--- src/rtl/prime_factor_stream.sv ---
// -----------------------------------------------------------------------------
// prime_factor_stream
//
// Accepts one WIDTH-bit number over a valid/ready handshake. It computes the
// full prime factorisation by trial division, using a bit-serial restoring
// divider that produces one quotient bit per cycle. The prime factors are
// emitted in ascending order, with multiplicity, on a valid/ready output
// stream. The final beat carries out_last, together with the primality flag
// and the factor count.
//
// Numbers 0 and 1 produce a single beat that carries the raw number.
//
// Parameters
//   WIDTH   bit width of the number and of every factor (legal range 4..32)
//   CNT_W   width of factor_count
//
// Optional build macro
//   FACTORIZER_ODD_STEP_EN
//     When defined, the trial divisors after 3 step by 2 (2, 3, 5, 7, 9, ...).
//     When undefined, every integer is tried (2, 3, 4, 5, ...).
//     Both builds emit identical beats. Only the cycle counts differ.
//
// Ports
//   clk           rising-edge clock
//   reset_n       synchronous active-low reset
//   in_valid      a number is presented on 'number'
//   in_ready      block is idle and accepts a number this cycle
//   number        value to factorise
//   out_valid     out_factor holds a valid beat
//   out_ready     consumer accepts the current beat
//   out_factor    prime factor (raw number for inputs 0 and 1)
//   out_last      final beat of the current number
//   is_prime      primality of the number; meaningful with out_last
//   factor_count  factors emitted so far, including the current beat
// -----------------------------------------------------------------------------
module prime_factor_stream #(
  parameter int WIDTH = 16,
  parameter int CNT_W = $clog2(WIDTH + 1)
) (
  input  logic             clk,
  input  logic             reset_n,
  input  logic             in_valid,
  output logic             in_ready,
  input  logic [WIDTH-1:0] number,
  output logic             out_valid,
  input  logic             out_ready,
  output logic [WIDTH-1:0] out_factor,
  output logic             out_last,
  output logic             is_prime,
  output logic [CNT_W-1:0] factor_count
);

  localparam int DC_W = $clog2(WIDTH);

  typedef enum logic [2:0] {
    IDLE,
    CHECK,
    DIVIDE,
    DECIDE,
    EMIT
  } state_t;

  state_t            state;
  logic [WIDTH-1:0]  n_q;        // residual number still to be factorised
  logic [WIDTH-1:0]  d_q;        // current trial divisor
  logic [WIDTH-1:0]  quo_q;      // dividend shifting out / quotient shifting in
  logic [WIDTH-1:0]  rem_q;      // partial remainder
  logic [DC_W-1:0]   div_cnt_q;  // quotient bit index within DIVIDE
  logic [CNT_W-1:0]  cnt_q;      // beats already handed off for this number

  // ---------------------------------------------------------------------------
  // Datapath helpers
  // ---------------------------------------------------------------------------

  // d*d is formed at double width, so the termination test cannot wrap.
  logic [2*WIDTH-1:0] d_sq;
  logic [2*WIDTH-1:0] n_wide;
  assign d_sq   = {{WIDTH{1'b0}}, d_q} * {{WIDTH{1'b0}}, d_q};
  assign n_wide = {{WIDTH{1'b0}}, n_q};

  // Restoring-division step. Shift the next dividend bit into the remainder,
  // then trial-subtract the divisor. The remainder is always below d, and d is
  // far below 2^WIDTH. So the borrow out of the extra top bit is an exact
  // "shifted remainder < d" flag.
  logic [WIDTH:0] rem_shift;
  logic [WIDTH:0] rem_sub;
  logic           rem_ge;
  assign rem_shift = {rem_q, quo_q[WIDTH-1]};
  assign rem_sub   = rem_shift - {1'b0, d_q};
  assign rem_ge    = ~rem_sub[WIDTH];

  logic div_last;
  assign div_last = (div_cnt_q == DC_W'(WIDTH - 1));

  // Next trial divisor. Composite divisors can never divide, because their
  // prime factors have already been removed. Skipping even divisors therefore
  // only saves cycles.
  logic [WIDTH-1:0] d_next;
`ifdef FACTORIZER_ODD_STEP_EN
  assign d_next = (d_q == WIDTH'(2)) ? WIDTH'(3) : d_q + WIDTH'(2);
`else
  assign d_next = d_q + WIDTH'(1);
`endif

  // ---------------------------------------------------------------------------
  // Control and registered outputs
  // ---------------------------------------------------------------------------
  // NOTE: every register in this block, the datapath included, is assigned
  // with <= only. All reads therefore see the value from before the edge, and
  // the synchronous reset drops any in-flight number from any state.
  always_ff @(posedge clk) begin
    if (!reset_n) begin
      state        <= IDLE;
      in_ready     <= 1'b1;
      out_valid    <= 1'b0;
      out_last     <= 1'b0;
      out_factor   <= '0;
      is_prime     <= 1'b0;
      factor_count <= '0;
      n_q          <= '0;
      d_q          <= '0;
      quo_q        <= '0;
      rem_q        <= '0;
      div_cnt_q    <= '0;
      cnt_q        <= '0;
    end else begin
      case (state)
        IDLE: begin
          if (in_valid) begin
            n_q          <= number;
            d_q          <= WIDTH'(2);
            cnt_q        <= '0;
            in_ready     <= 1'b0;
            is_prime     <= 1'b0;
            factor_count <= '0;
            if (number < WIDTH'(2)) begin
              // 0 and 1 have no prime factors. Echo the raw value as one beat.
              state        <= EMIT;
              out_valid    <= 1'b1;
              out_factor   <= number;
              out_last     <= 1'b1;
              factor_count <= CNT_W'(1);
            end else begin
              state <= CHECK;
            end
          end
        end

        CHECK: begin
          if (d_sq > n_wide) begin
            // No divisor up to sqrt(n) remains, so the residual n is prime.
            // It is the final factor. If nothing was emitted before it, the
            // original number was prime.
            state        <= EMIT;
            out_valid    <= 1'b1;
            out_factor   <= n_q;
            out_last     <= 1'b1;
            factor_count <= cnt_q + CNT_W'(1);
            is_prime     <= (cnt_q == '0);
          end else begin
            rem_q     <= '0;
            quo_q     <= n_q;
            div_cnt_q <= '0;
            state     <= DIVIDE;
          end
        end

        DIVIDE: begin
          quo_q     <= {quo_q[WIDTH-2:0], rem_ge};
          rem_q     <= rem_ge ? rem_sub[WIDTH-1:0] : rem_shift[WIDTH-1:0];
          div_cnt_q <= div_cnt_q + DC_W'(1);
          if (div_last) begin
            state <= DECIDE;
          end
        end

        DECIDE: begin
          if (rem_q == '0) begin
            // d divides n. Emit it now. The quotient in quo_q becomes the new
            // n once the beat is taken.
            state        <= EMIT;
            out_valid    <= 1'b1;
            out_factor   <= d_q;
            out_last     <= 1'b0;
            factor_count <= cnt_q + CNT_W'(1);
          end else begin
            d_q   <= d_next;
            state <= CHECK;
          end
        end

        EMIT: begin
          // Output fields stay untouched until the consumer takes the beat.
          if (out_ready) begin
            out_valid <= 1'b0;
            cnt_q     <= cnt_q + CNT_W'(1);
            if (out_last) begin
              // is_prime and factor_count are held until the next accept.
              out_last <= 1'b0;
              in_ready <= 1'b1;
              state    <= IDLE;
            end else begin
              // Keep d unchanged, so a repeated factor is found again.
              n_q   <= quo_q;
              state <= CHECK;
            end
          end
        end

        default: begin
          state <= IDLE;
        end
      endcase
    end
  end

endmodule

--- config.mk ---
export PLATFORM = asap7
export DESIGN_NAME = prime_factor_stream
export DESIGN_NICKNAME = d
export VERILOG_FILES = /design/src/rtl/prime_factor_stream.sv
export SDC_FILE = /design/constraint.sdc
export NUM_CORES = 1
export LEC_CHECK = 0
export ABC_AREA = 1
export BUFFER_PORTS_ARGS = -buffer_cell BUFx2_ASAP7_75t_R
export CAP_MARGIN = 10
export CORE_AREA = 1 1 20.4 25.4
export CORNER = WC
export CTS_CLUSTER_SIZE = 40
export DETAILED_ROUTE_END_ITERATION = 12
export DIE_AREA = 0 0 21.4 26.4
export PLACE_DENSITY_LB_ADDON = 0.1
export SETUP_SLACK_MARGIN = 40.0
export SYNTH_ARGS = -nofsm -noshare
export SYNTH_HDL_FRONTEND = slang
export SYNTH_SLANG_ARGS = --single-unit
--- constraint.sdc ---
# times in ps, capacitances in fF
create_clock -name clk -period 1960 [get_ports clk]
set_input_delay 294 -clock clk [delete_from_list [all_inputs] [get_ports clk]]
set_output_delay 294 -clock clk [all_outputs]
set_load 3 [all_outputs]
==> flow_results.org, run 1 <==
** Place
- At the end of routability-driven placement, the weighted congestion stood at 0.622.
- In this run the tool buffered the top-level ports with 44 buffer cells.
- Half-perimeter wire length after detailed placement :: 4.10 mm

** Logic synthesis
- Post-synthesis area per instance :: 0.111 um^2
- The mapped netlist covers 228 um^2.
- Number of warnings printed during yosys synthesis :: 1
- Post-synthesis register bit count :: 101
- Ys async rst share :: 0%
- Nets in the synthesized netlist :: 2,174
- Library cells used by synthesis :: 45
- Sequential element share of the synthesized area :: 12.9%
- Counting every instance in the synthesized netlist gives 2,042.
- Most frequently used flop master after synthesis :: DFFHQNx1_ASAP7_75t_R

** Routing
- Wires add up to 4.96 mm.
- In the routed design, unresolved DRC markers number 0.
- After the first detailed-routing iteration, the DRC count stood at 382.
- WL/cell :: 2.27 um
- After detailed routing, the number of vias per cell comes to 7.17.
- Once detail routing completed, the nets flagged for antenna violations numbered 0.
- Via total after detailed routing :: 15,700
- Number of iterations in the first detailed-routing pass :: 4

** Timing
- The hold violation count in the final report was 0.
- After layout, the worst path uses 87.5% of the clock period.
- Counting I/O delays and the setup requirement, the final critical path takes 1715 ps.
- Final-report max-slew violation count :: 0
- Setup repair after global routing missed its margin :: false
- Clock skew on the completed layout was measured at 8.41 ps.
- Highest achievable clock rate :: 0.583 GHz
- Count of final setup violators :: 0
- After routing, the total negative slack on setup checks comes to 0 ps.
- Worst Tran Pin Value :: 256 ps
- In this run the tightest slew margin relative to its limit is 19.9%.

** CTS
- Clock-pin slew was measured on the worst setup and hold paths at 33 ps.
- The root buffer cell chosen for the clock tree is BUFx8_ASAP7_75t_R.
- Clock insertion delay at the later pin of the skew report :: 86 ps
- The number of hold buffers added after CTS was 0.
- # H-tree levels :: 3
- Counting the buffers created by CTS gives 9.
- Maximum buffer depth of the clock tree :: 2
- Once the clock tree was built, the resizer swapped 0 gates to a different size.
- TritonCTS built the clock tree.
- Once the clock tree was built, the setup fixing pass inserted 0 buffers.
- Count of clock tree sinks :: 101

** Power and ir drop
- The internal power of the cells totals 0.193 mW.
- The share of total power dissipated in the clock network is 9.5%.
- Maximum VDD drop :: 2.14 mV
- In this run the power density over the cells is 1660 nW/um^2.
- Total net switching power :: 0.186 mW
- Leakage dissipation :: 3120 nW
- Fraction of power spent switching nets :: 48.6%
- Fraction of power consumed by sequential logic :: 24.0%
- Tot Pwr :: 0.383 mW
- In this run, the combinational gates consume 66.5% of the power.

** Setup path
- STA classifies the critical path startpoint as a register.
- The largest single stage delay on the critical path is 168 ps.
- In this run the worst path has a maximum fanout of 18.
- The worst setup path is captured at a register.
- For the worst setup path, the data required time is 2039 ps.
- Data on the critical path arrives at its endpoint at 1794 ps.
- The worst setup path is of the register to register kind.
- For this design, the slowest cell found on the critical path is DFFHQNx1_ASAP7_75t_R.

** Floorplan
- The initial utilization of the core area, before any placement, comes to 48.4%.
- The floorplan step defined a core boundary enclosing 470 um^2.
- The floorplan step set the die height to 26.4 um.
- Die area :: 565 um^2
- 45 I/O pins were placed.
- From left edge to right edge, the die measures 21.4 um.
- Placement Rows :: 90

** Global routing
- Vias in the first global route :: 15,000
- Global-route wire length before repair :: 7.83 mm
- Maximum number of pins on one net before global-route repair :: 37
- Global routing finished with a remaining overflow of 0.
- Global routing usage summed across all routing layers :: 10.8%

** Finish
- Compared with the post-synthesis result, the final layout area differs by 1.43%.
- Final Net Count :: 2,133
- Of the cells placed in the final design, the portion with a size suffix greater than 1 is 25.9%.
- The repair_antennas step left the layout with diodes totalling 0.

** Outcome
- Result of the run :: completed

** Job
- Maximum capacitance violations :: 0

** Min path
- Min-Delay Path Class :: register to register
routing by layer:
layer / share of wire, % / wire [um] / track usage [%] / vias up
M7: 0 / 0 / 0 / -
M3: 53 / 2620 / 23.5 / 740
M4: 6.8 / 339 / 1.91 / 99
M6: 0 / 0 / 0 / 0
M5: 2.5 / 123 / 2.03 / 2
M2: 38 / 1870 / 24.4 / 8793
M1: - / - / - / 6039
metrics by stage:
step | hold WS [ps] | area [um^2] | setup WS, ps | util [%] | instances
after global routing | 97.3 | 231 | 161 | 49.1 | 2186
after global placement | 93.3 | 228 | 237 | 48.4 | 2170
final | 94.0 | 231 | 245 | 49.1 | 2186
after CTS | 94.7 | 231 | 228 | 49.1 | 2186
after detailed placement | 93.7 | 228 | 234 | 48.4 | 2170
after floorplan | 101 | 228 | 413 | - | 2042
state kept, by name (all words and copies together), names as in the netlist:
name and cells:
cnt_q 5, d_q 16, div_cnt_q 4, factor_count 5, in_ready 1, is_prime 1, n_q 16, out_factor 16
out_last 1, out_valid 1, quo_q 16, rem_q 16, state 3
kinds of logic (layout without fill, tap and decap cells):
logic type	count (synthesis)	after routing	synth area share [%]
compound gates	488	488	23.8
xor+xnor	177	177	12.5
fa+ha+maj	117	117	10.3
buf+inv	538	502	12.8
flops	101	101	12.9
simple gates	621	621	27.6
critical path: cells and delay by family, from the launching register on:
kind | cells | cell delay [ps]
simple gates | 12 | 333
buf+inv | 6 | 330
fa+ha+maj | 4 | 326
compound gates | 9 | 306
xor+xnor | 4 | 232
flops | 1 | 168
power by group through the flow:
stage / registers (mW) / clock network (mW) / logic [mW]
detailed placement: 0.0940 / 0 / 0.255
CTS: 0.0918 / 0.0368 / 0.256
floorplan: 0.0894 / 0 / 0.244
global route: 0.0929 / 0.0382 / 0.268
finish: 0.0917 / 0.0363 / 0.255
global placement: 0.0940 / 0 / 0.254
worst paths after layout:
check / start / to / slack, ps / cells past startpoint
worst min register to register: factor_count[4]$_SDFFE_PN0P_ / factor_count[4]$_SDFFE_PN0P_ / 94 / 3
worst max register to register: d_q[12]$_SDFFE_PN0P_ / out_valid$_SDFFE_PN0P_ / 245 / 35
worst min-delay path: factor_count[4]$_SDFFE_PN0P_ / factor_count[4]$_SDFFE_PN0P_ / 94 / 3
worst max-delay path: d_q[12]$_SDFFE_PN0P_ / out_valid$_SDFFE_PN0P_ / 245 / 35
Yosys cell counts (all sizes together) (11+ instances only):
master	number	area [um^2]
OAI21	122	14.2
OA211	19	2.22
NAND3	44	8.50
NAND2	133	11.9
INV	411	18.2
XOR2	144	23.1
FA	112	22.9
AND3	47	4.11
NOR2	251	24.1
DFFHQN	101	29.5
BUF	127	10.9
AO22	13	1.71
AO32	34	3.97
AO21	99	8.66
OR3	11	0.962
AOI21	127	14.8
OA21	52	5.31
AND2	111	10.4
AO221	12	1.75
XNOR2	33	5.34
cell type report:
| type | count | area, um^2 |
|---|---|---|
| Fill cell | 2644 | 239 |
| Multi-Input combinational cell | 1403 | 169 |
| Sequential cell | 101 | 29.5 |
| Inverter | 411 | 18.2 |
| Timing Repair Buffer | 75 | 5.58 |
| Tap cell | 180 | 5.25 |
| Clock inverter | 7 | 1.69 |
| Clock buffer | 9 | 1.57 |
cell usage in the layout, fill, tap and decap left out, drive strengths merged, types with 47 or more instances in the layout:
cell	n
NOR2	251
NAND2	133
OAI21	122
AOI21	127
AO21	99
AND2	111
DFFHQN	101
INV	414
XOR2	144
AND3	47
BUF	84
OA21	52
FA	112
(Power assumes the default switching activity.)
==> run 2, diff against run 1 <==
ABC_AREA = default   (was 1)
CORE_AREA = 1 1 19.7 24.5   (was 1 1 20.4 25.4)
DIE_AREA = 0 0 20.7 25.5   (was 0 0 21.4 26.4)
clock period = 1665 ps   (was 1960 ps; I/O delays follow)
==> flow_results.org, run 2 <==
** Outcome
- Result of the run: completed (unchanged).

** CTS
- Count of clock tree sinks :: 101 (unchanged)
- The latest clock arrival within the worst-skew pair is 86 ps (about the same).
- The number of CTS-inserted buffers is 9 (unchanged).
- # H-tree levels :: 3 (unchanged)
- The maximum clock path buffer count was 2 (unchanged).
- Clock transition at the register clock pins on the worst setup and hold paths after CTS :: 31 ps (was 33 ps)
- Clock root cell :: BUFx8_ASAP7_75t_R (unchanged)
- Clock tree from TritonCTS :: built (unchanged)

** Finish
- The most common cell after layout, fill and taps aside is INVx1_ASAP7_75t_R (unchanged).
- Total inserted antenna cells :: 0 (unchanged)
- The count of fill cells added during filler insertion is 2,381 (was 2,644).
- Finished Cell Area :: 226 um^2 (was 231 um^2)
- Ratio of cells with drive above 1 in the final layout :: 42.9% (was 25.9%)
- Commonest cells after routing, fill and taps aside :: 283 x INVx1_ASAP7_75t_R, 174 x BUFx2_ASAP7_75t_R, 152 x XNOR2x2_ASAP7_75t_R (was 402 x INVx1_ASAP7_75t_R, 214 x NOR2x1_ASAP7_75t_R, 141 x XOR2x2_ASAP7_75t_R)
- Area growth from synthesis to final layout :: 7.11% (was 1.43%)
- The post-layout instance count excluding filler cells was 2,098 (was 2,186).
- The net count of the finished layout came to 2,053 (was 2,133).

** Logic synthesis
- The XOR/XNOR share of the synthesized area was 15.5% (was 12.5%).
- The combined area of all synthesized cells came to 211 um^2 (was 228 um^2).
- The Yosys warning count came to 1 (unchanged).
- The dominant combinational cell family by area after synthesis is simple AND/OR/NAND/NOR gates (unchanged).
- Most instantiated cells after synthesis: 285 x INVx1_ASAP7_75t_R, 162 x NOR2x1_ASAP7_75t_R, 152 x XNOR2x2_ASAP7_75t_R (was 403 x INVx1_ASAP7_75t_R, 214 x NOR2x1_ASAP7_75t_R, 141 x XOR2x2_ASAP7_75t_R).
- The main flop type after synthesis was DFFHQNx1_ASAP7_75t_R (unchanged).
- Syn Inst Count :: 1,849 (was 2,042)
- Post-synthesis register bit count :: 101 (unchanged)
- Ys async rst share :: 0% (unchanged)
- The average footprint of a synthesized cell is 0.114 um^2 (was 0.111 um^2).
- Library cells used by synthesis :: 47 (was 45)
- The fraction of the mapped netlist area in adder cells came to 16.2% (was 10.3%).
- The top cell type's share of synthesized area was 14.0% (was 12.9%).
- The cell type contributing the most total cell area after synthesis was DFFHQNx1_ASAP7_75t_R (unchanged).
- Most frequent cell after synthesis :: INVx1_ASAP7_75t_R (unchanged)
- Compound-gate portion of the synthesized area :: 17.2% (was 23.8%)
- The simple-gate portion of the synthesized area came to 25.3% (was 27.6%).
- Leading post-synthesis cells by cell area: DFFHQNx1_ASAP7_75t_R 14%, XNOR2x2_ASAP7_75t_R 12%, FAx1_ASAP7_75t_R 11%, NOR2x1_ASAP7_75t_R 6.7%, INVx1_ASAP7_75t_R 5.9% (was DFFHQNx1_ASAP7_75t_R 13%, FAx1_ASAP7_75t_R 10%, XOR2x2_ASAP7_75t_R 9.9%, NOR2x1_ASAP7_75t_R 8.2%, INVx1_ASAP7_75t_R 7.7%).
- The synthesized netlist net count is 1,981 (was 2,174).
- Sequential element share of the synthesized area :: 14.0% (was 12.9%)

** Floorplan
- Initial cell density of the core :: 48.7% (was 48.4%)
- The number of placement rows was 86 (was 90).
- The width of the die is 20.7 um (was 21.4 um).
- The overall die height came to 25.5 um (was 26.4 um).
- The total die area is 528 um^2 (was 565 um^2).
- Top-level port count :: 45 (unchanged)
- The area inside the core boundary was 433 um^2 (was 470 um^2).

** Setup path
- The kind of critical path was register to register (unchanged).
- Most Frequent Cell on Critical Path :: XNOR2x2_ASAP7_75t_R
- The endpoint class of the critical path is a register (unchanged).
- Worst path required time :: 1746 ps (was 2039 ps)
- Type of origin of the critical path :: register (unchanged)
- Crit path DAT :: 1678 ps (was 1794 ps)
- Slowest stage delay, CP :: 112 ps (was 168 ps)
- The largest fanout of any net on the critical path came to 13 (was 18).
- The cell with the biggest individual delay on the critical path is DFFHQNx2_ASAP7_75t_R (was DFFHQNx1_ASAP7_75t_R).

** Global routing
- Sum of overflow across all layers after global routing :: 0 (unchanged)
- The overall global routing resource usage came to 10.9% (was 10.8%).
- The M4 global-route usage was 0.918% (was 1.91%).
- The layer carrying the most global-route usage is M3 (was M2).
- Global-route wire length before repair :: 7.35 mm (was 7.83 mm)
- Vias in the first global route :: 14,100 (was 15,000)
- The global routing usage on M2 is 24.3% (was 24.4%).
- The M3 capacity usage during global routing was 25.2% (was 23.5%).
- Maximum number of pins on one net before global-route repair :: 48 (was 37)

** Timing
- Final-report max-slew violation count :: 0 (unchanged)
- The total negative slack came to 0 ps (unchanged).
- The post-route worst hold slack was 76.1 ps (was 94.0 ps).
- Post-route minimum period :: 1597 ps (was 1715 ps)
- The slack of the critical path is 67.5 ps (was 245 ps).
- The timing-limited maximum frequency came to 0.626 GHz (was 0.583 GHz).
- Final hold violations :: 0 (unchanged)
- Layout Skew :: 6.64 ps (was 8.41 ps)
- Tcrit/Tclk final :: 95.9% (was 87.5%)
- Headroom to the max-slew limit :: 24.7% (was 19.9%)
- Setup repair after global routing missed its margin: true (was false).
- Count of final setup violators :: 0 (unchanged)
- Worst Tran Pin Value :: 241 ps (was 256 ps)

** Power and ir drop
- Maximum VDD drop :: 0.692 mV (was 2.14 mV)
- The standby leakage power was 3300 nW (was 3120 nW).
- Power per Cell Area :: 1460 nW/um^2 (was 1660 nW/um^2)

** Routing
- The final routed DRC violation total was 0 (unchanged).
- Number of iterations in the first detailed-routing pass :: 6 (was 4)
- WL/cell :: 2.28 um (was 2.27 um)
- Via-per-instance ratio :: 7.41 (was 7.17)
- The total via count after detailed routing was 15,500 (was 15,700).
- The wire length reported by the detailed router was 4.79 mm (was 4.96 mm).
- The number of routed nets with antenna violations was 0 (unchanged).
- The DRC marker count from the first detailed-route iteration was 405 (was 382).

** Place
- Worst slack at placement :: -22.6 ps (was 234 ps)
- Port-buffer cells :: 44 (unchanged)
- The final HPWL from detailed placement was 3.78 mm (was 4.10 mm).
- Routability-driven placement congestion ratio :: 0.587 (was 0.622)
- The cell total after placement is 2,000 (was 2,170).
- Area after DPL :: 215 um^2 (was 228 um^2)

** Job
- The number of maximum-capacitance violations was 0 (unchanged).

** Min path
- Min-Delay Path Class :: register to register (unchanged)
==> run 2: cell count changes in the layout (fill, tap and decap cells not counted), sizes merged, moves of 80 or more <==
cell   delta
INV     -122
XOR2     -92
AOI21   -109
BUF     +144
OAI21   -103
NOR2     -86
XNOR2   +119
MAJ      +80
==> run 2: repair_timing <==
action / in CTS / in global routing
hold buffers: 0 / 0
pin swaps: 18 / 41
setup buffers: 37 / 43
gates resized for setup: 3 / 37
gates cloned: 0 / 2
setup endpoints to repair: 60 / 59
==> run 2: critical path: cells and delay by family (launching register included) <==
kind,cells,cell delay (ps)
fa+ha+maj,5,301
buf+inv,4,170
xor+xnor,5,253
compound gates,3,156
flops,1,112
simple gates,11,593
==> run 2: worst paths after layout <==
| kind | cells past startpoint | startpoint | end | slack [ps] |
|---|---|---|---|---|
| max | 28 | d_q[5]$_SDFFE_PN0P_ | quo_q[15]$_SDFFE_PN0P_ | 68 |
| min | 1 | in_ready$_SDFFE_PN1P_ | in_ready$_SDFFE_PN1P_ | 76 |
| min reg2reg | 1 | in_ready$_SDFFE_PN1P_ | in_ready$_SDFFE_PN1P_ | 76 |
| max reg2reg | 28 | d_q[5]$_SDFFE_PN0P_ | quo_q[15]$_SDFFE_PN0P_ | 68 |
==> run 2: routing by layer <==
| layer | vias up | wire [um] |
|---|---|---|
| M7 | - | 0 |
| M6 | 0 | 0 |
| M5 | 0 | 52 |
| M4 | 34 | 311 |
| M3 | 685 | 2650 |
| M2 | 8895 | 1780 |
| M1 | 5929 | - |
==> run 2: area by class of cell <==
cell class	instances	area [um^2]	share of cell area [%]
Multi-Input combinational cell	1303	157	69.7
Tap cell	172	5.02	2.22
Timing Repair Buffer	216	17.7	7.86
Sequential cell	101	29.7	13.2
Inverter	290	12.8	5.68
Clock inverter	4	0.846	0.375
Clock buffer	12	2.16	0.957
==> run 2: kinds of logic after synthesis <==
group / count (synthesis)
xor gates and xnor gates: 204
buffers and inverters: 447
and+or+nand+nor: 583
DFF: 101
adders and majority gates: 197
AOI/OAI and AO/OA: 317
==> run 2: metrics by stage <==
step | utilization, % | power (mW)
after floorplan | - | 0.273
after global placement | 49.6 | 0.279
after detailed placement | 49.6 | 0.280
after CTS | 51.0 | 0.324
after global routing | 52.1 | 0.340
final | 52.1 | 0.329
==> run 2: power breakdown <==
| group | internal, mW | switching, mW |
|---|---|---|
| logic | 0.0909 | 0.0913 |
| registers | 0.0842 | 0.0144 |
| clock network | 0.0214 | 0.0233 |
